`src/rtl/register16_serializer.sv`:
```
// Parallel-in/serial-out transmitter: captures a word on a valid/ready handshake and
// shifts it out one bit per clock with first/last framing strobes.
module register16_serializer #(
   parameter int unsigned WIDTH     = 16,
   parameter bit          MSB_FIRST = 1'b1
) (
   input  logic             clk,
   input  logic             reset,
   input  logic [WIDTH-1:0] d,
   input  logic             load_valid,
   output logic             load_ready,
   output logic             sout,
   output logic             sout_valid,
   output logic             sout_first,
   output logic             sout_last,
   output logic             busy
);

   localparam int unsigned CntW = (WIDTH > 2) ? $clog2(WIDTH) : 1;
   localparam logic [CntW-1:0] LastCnt = CntW'(WIDTH - 1);

   typedef enum logic {StIdle, StShift} state_e;

   state_e           state_q, state_d;
   logic [WIDTH-1:0] shreg_q, shreg_d;
   logic [CntW-1:0]  cnt_q, cnt_d;
   logic             last_bit;
   logic             accept;
   logic [WIDTH-1:0] shreg_shifted;

   always_ff @(posedge clk) begin
      if (!reset) begin
         state_q <= StIdle;
         shreg_q <= '0;
         cnt_q   <= '0;
      end else begin
         state_q <= state_d;
         shreg_q <= shreg_d;
         cnt_q   <= cnt_d;
      end
   end

   // Outputs decode only registered state, so no input reaches an output combinationally.
   always_comb begin
      last_bit   = (state_q == StShift) && (cnt_q == LastCnt);
      load_ready = (state_q == StIdle) || last_bit;
      busy       = (state_q == StShift);
      sout_valid = (state_q == StShift);
      sout_first = (state_q == StShift) && (cnt_q == '0);
      sout_last  = last_bit;
      sout       = (state_q == StShift) && (MSB_FIRST ? shreg_q[WIDTH-1] : shreg_q[0]);
   end

   always_comb begin
      accept        = load_valid && load_ready;
      shreg_shifted = MSB_FIRST ? {shreg_q[WIDTH-2:0], 1'b0} : {1'b0, shreg_q[WIDTH-1:1]};
      state_d       = state_q;
      shreg_d       = shreg_q;
      cnt_d         = cnt_q;
      unique case (state_q)
         StIdle: begin
            if (accept) begin
               shreg_d = d;
               cnt_d   = '0;
               state_d = StShift;
            end
         end
         StShift: begin
            if (accept) begin
               // Accepting on the last bit keeps the stream gapless.
               shreg_d = d;
               cnt_d   = '0;
            end else if (last_bit) begin
               shreg_d = shreg_shifted;
               cnt_d   = '0;
               state_d = StIdle;
            end else begin
               shreg_d = shreg_shifted;
               cnt_d   = cnt_q + CntW'(1);
            end
         end
         default: state_d = StIdle;
      endcase
   end

endmodule
```
`config.mk`:
```
export PLATFORM = ihp-sg13g2
export DESIGN_NAME = register16_serializer
export DESIGN_NICKNAME = d
export VERILOG_FILES = /design/src/rtl/register16_serializer.sv
export SDC_FILE = /design/constraint.sdc
export NUM_CORES = 1
export LEC_CHECK = 0
export BUFFER_PORTS_ARGS = -buffer_cell sg13g2_buf_2
export CAP_MARGIN = 10
export CORE_MARGIN = 30
export CORE_UTILIZATION = 50
export CTS_BUF_LIST = sg13g2_buf_8 sg13g2_buf_16
export CTS_CLUSTER_SIZE = 8
export DETAILED_ROUTE_END_ITERATION = 8
export PLACE_DENSITY_LB_ADDON = 0.12
export SLEW_MARGIN = 20
export SYNTH_ARGS = -nofsm -noshare
export SYNTH_HDL_FRONTEND = slang
export SYNTH_SLANG_ARGS = --single-unit
```
`constraint.sdc`:
```
create_clock -name clk -period 2.1 [get_ports clk]
set_input_delay 0 -clock clk [delete_from_list [all_inputs] [get_ports clk]]
set_output_delay 0 -clock clk [all_outputs]
set_load 0.01 [all_outputs]
```
==> results of run 1 <==
[cells by family (layout without fill, tap and decap cells)]
| group | Yosys count | in the layout | share of synthesized area [%] |
|---|---|---|---|
| multiplexers | 2 | 2 | 1.29 |
| other | 1 | 21 | 0.259 |
| flip-flops | 21 | 21 | 36.7 |
| AO/OA/AOI/OAI | 39 | 39 | 12.7 |
| buffers and inverters | 19 | 54 | 11.5 |
| AND/OR/NAND/NOR | 95 | 95 | 37.5 |
[placed cells by master (no fill, tap or decap)]
master | synthesis | layout
sg13g2_nand2_1 | 4 | 4
sg13g2_nand2b_1 | 17 | 17
sg13g2_buf_8 | 8 | 5
sg13g2_nor4_1 | 7 | 7
sg13g2_tiehi | 1 | 21
sg13g2_or2_2 | 9 | 9
sg13g2_o21ai_1 | 17 | 17
sg13g2_nand3b_1 | 1 | 1
sg13g2_mux2_1 | 2 | 2
sg13g2_nand4_1 | 1 | 1
sg13g2_nor3_2 | 9 | 9
sg13g2_dfrbpq_1 | 21 | 21
sg13g2_nor4_2 | 9 | 9
sg13g2_nand3_1 | 1 | 1
sg13g2_nand2b_2 | 1 | 1
sg13g2_a22oi_1 | 1 | 1
sg13g2_buf_2 | 3 | 24
sg13g2_inv_1 | 2 | 5
sg13g2_and4_1 | 2 | 2
sg13g2_and2_1 | 3 | 3
sg13g2_or2_1 | 6 | 6
sg13g2_inv_2 | 1 | 1
sg13g2_nor2b_1 | 1 | 1
sg13g2_nor2_1 | 18 | 18
sg13g2_buf_1 | 2 | 19
sg13g2_nor3_1 | 6 | 6
sg13g2_a21oi_1 | 21 | 21
[flip-flops by register name, indices dropped and copies added, names as in the netlist]
signal   flops
shreg_q     16
cnt_q        4
busy         1
[how the worst max path moves through the flow]
stage / end / cells past startpoint / slack (ns)
final: shreg_q[10]$_SDFFE_PN0P_ / 4 / 1.03
after global routing: shreg_q[12]$_SDFFE_PN0P_ / 4 / 0.94
after detailed placement: shreg_q[1]$_SDFFE_PN0P_ / 7 / 1.03
after floorplan: shreg_q[1]$_SDFFE_PN0P_ / 5 / 1.25
after global placement: shreg_q[1]$_SDFFE_PN0P_ / 7 / 1.05
after CTS: shreg_q[10]$_SDFFE_PN0P_ / 4 / 1.01
[final cells by class]
type,instances,area (µm²)
Sequential cell,21,1030
Timing Repair Buffer,43,356
Inverter,3,18.1
Clock buffer,5,118
Multi-Input combinational cell,136,1440
Clock inverter,3,16.3
Fill cell,304,2210
Tie cell,21,152
[per-layer routing]
metal | wire, µm | global-route usage [%]
Metal2 | 2860 | 9.42
Metal3 | 2220 | 6.66
Metal4 | 28 | 0
Metal5 | 0 | 0
[worst max-delay path: stages, from the launching register on]
cell	delay, ns
sg13g2_dfrbpq_1	0.25
sg13g2_and4_1	0.24
sg13g2_buf_1	0.22
sg13g2_nor3_1	0.07
sg13g2_nor4_1	0.15
[through the flow]
stage / setup WS [ns] / hold WS (ns) / utilization [%] / area, µm²
floorplan: 1.25 / 0.181 / - / 2950
global placement: 1.05 / 0.192 / 56.1 / 3000
detailed placement: 1.03 / 0.202 / 56.1 / 3000
CTS: 1.01 / 0.0464 / 58.6 / 3130
global route: 0.941 / 0.0623 / 58.6 / 3130
finish: 1.03 / 0.0544 / 58.6 / 3130
[power by group through the flow]
stage | clock (mW) | combinational (mW) | sequential (mW)
global placement | 0 | 0.119 | 0.595
global route | 0.313 | 0.136 | 0.594
detailed placement | 0 | 0.121 | 0.596
CTS | 0.299 | 0.122 | 0.591
finish | 0.294 | 0.122 | 0.591
floorplan | 0 | 0.103 | 0.592
==> results.toml, run 1 <==
[clock_tree]
cts_tree = "done"
number_of_buffers_on_the_longest_clock_path = 2
cts_repair_resize_count = 0
clk-insertion-delay-late_ns = 0.14
clk_pin_slew_worst_paths_ns = 0.03
clock_sink_count = 21
ctsRootBufferMaster = "sg13g2_buf_8"
post_cts_hold_buffer_count = 0
htree_num_levels = 2
cts_post_setup_buffers_inserted = 0
numCtsBuffers = 5

[routing]
vias = 1324
route.detailed.drc = 0
wl_per_cell_um = 22.0
drtIter0Drc = 49
drtPass1Iterations = 4
routed_via_density = 5.71
drtAntennaViolNets = 0
drt-total-wl_um = 5100

[min_path]
hold_class = "primary input to flip-flop"
hold_path_end = "shreg_q[8]$_SDFFE_PN0P_"
worstHoldPathCells = 3
holdCritStartpoint = "reset"

[critical_path]
critical_path_required_ns = 2.10
critical_path.endpoint_type = "flip-flop"
r2r-start = "cnt_q[2]$_SDFFE_PN0P_"
crit-reg2reg-capture = "shreg_q[10]$_SDFFE_PN0P_"
setup.worst_path.start_class = "flip-flop"
path_max_fanout = 8
crit_start = "cnt_q[2]$_SDFFE_PN0P_"
worstSetupPathType = "flip-flop to flip-flop"
timing.reg2reg.setup_slack_ns = 1.03
reg2reg_depth = 4
arrival_ns = 1.07

[pwr]
power.sequential.fraction_pct = 58.7
cellLeakagePower_nw = 151
p_clk_share_pct = 29.2
p_comb_share_pct = 12.1
power_per_cell_area_mw_per_mm2 = 322
switching_power_share_of_the_total_pct = 19.2
p_int_uw = 814
p_switching_uw = 193
ir_drop_mv = 1.55
post-layout-total-power_mw = 1.01

[synth]
ys_seq_elements = 21
yosys_warnings = 1
post-synth-top-area-fraction_pct = 36.7
synthesis.instances = 177
syn_area_per_cell_um2 = 15.8
yosys_most_used_dff = "sg13g2_dfrbpq_1"
synth_area_leader_cell = "sg13g2_dfrbpq_1"
synthesis.area_mm2 = 0.00280
ys_types = 29
top_cells_by_area_synth = "sg13g2_dfrbpq_1 (37%), sg13g2_nor4_2 (7.0%), sg13g2_a21oi_1 (6.8%), sg13g2_buf_8 (6.7%), sg13g2_nand2b_1 (5.5%)"
synth_common_cells = "sg13g2_a21oi_1 (21), sg13g2_dfrbpq_1 (21), sg13g2_nor2_1 (18)"
seq_area_frac_synth_pct = 36.7

[floorplanning]
floorplan.rows = 19
die_h_um = 135
io_pins = 25
tap_cells = 0
start_util_pct = 52.5
core_region_mm2 = 0.00534
die_extent_in_x_um = 135
design.die.area_mm2 = 0.0182

[sta]
rsz0062_at_grt = "no"
max_freq_mhz = 931
timing_hold_violations_final = 0
timing.slew.headroom_pct = 90.6
setup_total_negative_slack_ns = 0
timing.clock.skew_ns = 0.00357
period_share_pct = 51.1
timing.final.setup_violations = 0
slew_violations = 0
fanout_violations = 0
worst_max_slew_pin_slew_ns = 0.237
final.min_clock_period_ns = 1.07

[place]
dpl.hpwl_um = 3940
placedCellCount = 224
gp_congestion = 0.494
port_buffers = 24

[job]
drv_cap = 0

[global_routing]
grt_first_pass_wirelength_um = 8010
grt_start_max_net_pins = 9
grt_overflow_total = 0
first_global_vias = 1335
track_usage_pct = 3.95
antenna_violations_before_repair = 0

[finish]
num-nets-final = 250
area_delta_synth_final_pct = 11.8
finalNonFillerCells = 232
fraction_of_final_layout_cells_with_drive_strength_greater_than_1_pct = 25.0
insertedDiodeCount = 0

[run_status]
outcome = "complete, no violations"
No activity file was read; power rests on OpenSTA's default activity.
==> run 2: changes to the inputs <==
clock period = 1 ns   (was 2.1 ns; I/O delays follow)
==> results.toml, run 2 (same netlist as run 1, synthesis figures left out) <==
[sta]
fanout_violations = 0
slew_violations = 0
timing.slew.headroom_pct = 93.1
timing.final.setup_violations = 0
final.min_clock_period_ns = 0.940
setup_total_negative_slack_ns = 0
timing_hold_violations_final = 0
rsz0062_at_grt = "yes"
max_freq_mhz = 1060
period_share_pct = 94.0
final.hold.worst_slack_ns = 0.0525
timing.clock.skew_ns = 0.00127
worst_max_slew_pin_slew_ns = 0.174

[finish]
final_area_mm2 = 0.00326
largest_reg_flops = 16
most_used_cells_in_the_layout_excluding_fill_and_tap_cells = "sg13g2_buf_2 (32), sg13g2_a21oi_1 (21), sg13g2_tiehi (21)"
insertedDiodeCount = 0
layout_commonest_cell = "sg13g2_buf_2"
top_register = "shreg_q"
num-fill-cells = 289
finalNonFillerCells = 240
fraction_of_final_layout_cells_with_drive_strength_greater_than_1_pct = 30.4
area_delta_synth_final_pct = 16.2
num-nets-final = 258

[critical_path]
worstSetupPathType = "flip-flop to flip-flop"
path_max_fanout = 6
cp_top_family = "simple AND/OR/NAND/NOR gates"
worstPathBufferInverterCount = 1
setup.worst_path.start_class = "flip-flop"
arrival_ns = 0.93
r2r-start = "cnt_q[3]$_SDFFE_PN0P_"
worst_path_max_delay_cell = "sg13g2_and4_2"
critical_path.endpoint_type = "flip-flop"
reg2reg_depth = 4
timing.reg2reg.setup_slack_ns = 0.06
crit_path_cell_trace = "and4_2 -> buf_1 -> nor3_1 -> nor4_1"
critical_path_required_ns = 0.99
crit-reg2reg-capture = "shreg_q[11]$_SDFFE_PN0P_"
crit_path_max_incr_delay_ns = 0.25
crit_start = "cnt_q[3]$_SDFFE_PN0P_"
cp.depth = 4

[place]
port_buffers = 24
detailed_place.area_mm2 = 0.00309
placedCellCount = 232
dpl.hpwl_um = 4170
gp_congestion = 0.494

[clock_tree]
number_of_buffers_on_the_longest_clock_path = 2
numCtsBuffers = 5
htree_num_levels = 2
clock_sink_count = 21
post_cts_hold_buffer_count = 0
clk_pin_slew_worst_paths_ns = 0.03
ctsRootBufferMaster = "sg13g2_buf_8"
cts_tree = "done"
clk-insertion-delay-late_ns = 0.14

[pwr]
post-layout-total-power_mw = 2.12
power_per_cell_area_mw_per_mm2 = 649
cellLeakagePower_nw = 147
power.sequential.fraction_pct = 58.7
p_int_mw = 1.72
p_clk_share_pct = 28.5
ir_drop_mv = 5.24
p_switching_uw = 394
switching_power_share_of_the_total_pct = 18.6
p_comb_share_pct = 12.8

[floorplanning]
die_h_um = 135
floorplan.rows = 19
core_region_mm2 = 0.00534
design.die.area_mm2 = 0.0182
start_util_pct = 52.5
die_extent_in_x_um = 135
io_pins = 25
tap_cells = 0

[global_routing]
grt_first_pass_wirelength_um = 8170
grt_overflow_total = 0
gr_busiest_metal = "Metal2"
antenna_violations_before_repair = 0
grtUsagemetal3_pct = 5.99
global_route.usage.metal2_pct = 10.2
grt_start_max_net_pins = 9
first_global_vias = 1360
gr_util_metal4_pct = 0
track_usage_pct = 3.94

[run_status]
outcome = "complete, no violations"

[routing]
drtPass1Iterations = 4
drtAntennaViolNets = 0
route.detailed.drc = 0
drtIter0Drc = 51
routed_via_density = 5.53
vias = 1328
wl_per_cell_um = 21.7
drt-total-wl_um = 5200

[job]
drv_cap = 0

[min_path]
hold_class = "primary input to flip-flop"
holdCritStartpoint = "reset"
hold_path_end = "shreg_q[9]$_SDFFE_PN0P_"
worstHoldPathCells = 3
[run 2: changes by cell type in the layout (fill, tap and decap cells not counted), sizes merged]
cell,before,now
buf,48,56
[run 2: power groups by stage]
stage / sequential (mW) / combinational, mW / clock [mW]
2_1_floorplan: 1.24 / 0.216 / 0
3_3_place_gp: 1.25 / 0.259 / 0
3_5_place_dp: 1.25 / 0.265 / 0
4_1_cts: 1.24 / 0.268 / 0.617
5_1_grt: 1.25 / 0.299 / 0.645
6_report: 1.24 / 0.271 / 0.602
[run 2: stage by stage]
stage,util [%],setup WS (ns)
2_1_floorplan,-,0.155
3_3_place_gp,57.8,0.0640
3_5_place_dp,57.8,0.0279
4_1_cts,60.5,0.0200
5_1_grt,61.0,-0.00434
6_report,61.0,0.0602
[run 2: worst min-delay path: stages]
cell            delay [ns]
sg13g2_buf_2          0.07
sg13g2_o21ai_1        0.04
sg13g2_nor4_1         0.04
[run 2: area by class of cell]
type                            count  area [µm²]  share of cell area (%)
Multi-Input combinational cell    136        1470                    45.2
Sequential cell                    21        1030                    31.6
Timing Repair Buffer               51         452                    13.9
Tie cell                           21         152                    4.68
Clock buffer                        5         118                    3.62
Inverter                            3        18.1                   0.557
Clock inverter                      3        16.3                   0.501
[run 2: metal layers]
metal | wire length (µm) | part of all wire [%]
Metal5 | 2 | 0.038
Metal4 | 55 | 1.1
Metal3 | 2130 | 41
Metal2 | 3010 | 58
[run 2: repair_timing]
item | in CTS | in global routing
setup buffers | 0 | 0
resized for setup | 2 | 7
pin swaps | 1 | 0
endpoints found under the setup margin | 1 | 10
[run 2: worst max path at each step]
stage	end	slack, ns
2_1_floorplan	shreg_q[1]$_SDFFE_PN0P_	0.15
3_3_place_gp	shreg_q[13]$_SDFFE_PN0P_	0.06
3_5_place_dp	shreg_q[13]$_SDFFE_PN0P_	0.03
4_1_cts	load_ready	0.02
5_1_grt	shreg_q[10]$_SDFFE_PN0P_	-0.004
6_report	shreg_q[11]$_SDFFE_PN0P_	0.06
==> run 3: changes to the inputs <==
clock period = 1.21 ns   (was 1 ns; I/O delays follow)
==> results.toml, run 3 (same netlist as run 1, synthesis figures left out) <==
[sta]
max_freq_mhz = 937
period_share_pct = 88.2
timing.slew.headroom_pct = 91.2
rsz0062_at_grt = "no"
timing.final.setup_violations = 0
final_critical_path_setup_slack_ns = 0.143
slew_violations = 0
final.min_clock_period_ns = 1.07
worst_max_slew_pin_slew_ns = 0.222
setup_total_negative_slack_ns = 0
timing_hold_violations_final = 0
fanout_violations = 0
timing.clock.skew_ns = 0.00418

[finish]
fraction_of_final_layout_cells_with_drive_strength_greater_than_1_pct = 26.7
area_delta_synth_final_pct = 13.1
top_register = "shreg_q"
insertedDiodeCount = 0
finalNonFillerCells = 236
num-nets-final = 254
largest_reg_flops = 16
most_used_cells_in_the_layout_excluding_fill_and_tap_cells = "sg13g2_buf_2 (28), sg13g2_a21oi_1 (21), sg13g2_tiehi (21)"
layout_commonest_cell = "sg13g2_buf_2"

[routing]
detailroute.wirelength.metal3_um = 2380
drtAntennaViolNets = 0
wl_per_cell_um = 22.6
vias = 1370
route.detailed.drc = 0
drt-total-wl_um = 5340
metal2Wirelength_um = 2850
drtPass1Iterations = 4
drtIter0Drc = 63
detailroute.wirelength.metal4_um = 104
routed_via_density = 5.81

[floorplanning]
design.die.area_mm2 = 0.0182
tap_cells = 0
floorplan.rows = 19
start_util_pct = 52.5
die_h_um = 135
io_pins = 25
core_region_mm2 = 0.00534
die_extent_in_x_um = 135

[place]
placement.setup.worst_slack_ns = 0.111
port_buffers = 24
placedCellCount = 228
dpl.hpwl_um = 4220
gp_congestion = 0.492

[critical_path]
arrival_ns = 1.07
cp_top_family = "buffers and inverters"
cp_common_cell = "sg13g2_buf_2"
worstSetupPathType = "flip-flop to output pin"
worst_path_max_delay_cell = "sg13g2_dfrbpq_2"
path_max_fanout = 8
r2r-start = "cnt_q[2]$_SDFFE_PN0P_"
critical_path.endpoint_type = "output pin"
crit_start = "busy$_SDFF_PN0_"
crit_path_cell_trace = "buf_2 -> buf_2 -> buf_1 -> buf_1 -> and2_1 -> buf_2"
critical_path_required_ns = 1.21
setup.worst_path.start_class = "flip-flop"
crit_path_max_incr_delay_ns = 0.24
worstPathBufferInverterCount = 5

[global_routing]
antenna_violations_before_repair = 0
first_global_vias = 1404
grt_first_pass_wirelength_um = 8330
grt_overflow_total = 0
track_usage_pct = 4.12
grt_start_max_net_pins = 9

[pwr]
post-layout-total-power_mw = 1.76
power_per_cell_area_mw_per_mm2 = 553
cellLeakagePower_nw = 150
ir_drop_mv = 5.55

[clock_tree]
clock_sink_count = 21
cts_tree = "done"
numCtsBuffers = 5
cts_repair_resize_count = 0
post_cts_hold_buffer_count = 0
ctsRootBufferMaster = "sg13g2_buf_8"
number_of_buffers_on_the_longest_clock_path = 2
htree_num_levels = 2
clk-insertion-delay-late_ns = 0.15
cts_post_setup_buffers_inserted = 0
clk_pin_slew_worst_paths_ns = 0.03

[run_status]
outcome = "complete, no violations"

[min_path]
hold_class = "primary input to flip-flop"
holdCritStartpoint = "reset"

[job]
drv_cap = 0
run 3: cell count changes in the layout (fill, tap and decap cells not counted), moves of 2 or more:
cell / previous run / this run
sg13g2_buf_2: 32 / 28
sg13g2_buf_1: 17 / 19
sg13g2_nor4_1: 5 / 7
sg13g2_nor4_2: 11 / 9
run 3: worst paths after layout:
path / slack [ns] / cells past startpoint / end
worst max-delay path: 0.14 / 6 / sout
worst min register to register: 0.35 / 1 / cnt_q[3]$_SDFFE_PN0P_
worst max register to register: 0.15 / 4 / shreg_q[11]$_SDFFE_PN0P_
worst min-delay path: 0.07 / 3 / cnt_q[3]$_SDFFE_PN0P_
run 3: metrics by stage:
stage               util, %  cell area (µm²)  hold slack, ns
global placement       56.6             3030           0.217
finish                 59.4             3170          0.0717
CTS                    59.3             3170          0.0624
floorplan                 -             2950           0.181
detailed placement     56.8             3030           0.221
global route           59.4             3170          0.0713
run 3: power breakdown:
group / total (mW) / internal, mW / switching (mW)
Clock: 0.508 / 0.312 / 0.196
Combinational: 0.217 / 0.106 / 0.111
Sequential: 1.03 / 1.00 / 0.0295
run 3: final cells by class:
cell class                 count  area, µm²
fill                         304       2170
multi-input combinational    136       1440
sequential                    21       1030
timing repair buffer          47        392
tie                           21        152
clock buffer                   5        118
inverter                       3       18.1
clock inverter                 3       16.3
run 3: tightest hold or removal path, cell delays in order:
cell and delay (ns):
sg13g2_buf_2 0.10, sg13g2_o21ai_1 0.05, sg13g2_a21oi_1 0.03
run 3: routing by layer:
layer	GRT usage, %	share of wire [%]	vias up
Metal5	0	0	-
Metal4	0	1.9	0
Metal3	6.74	45	36
Metal2	10.1	53	606
Metal1	-	-	728
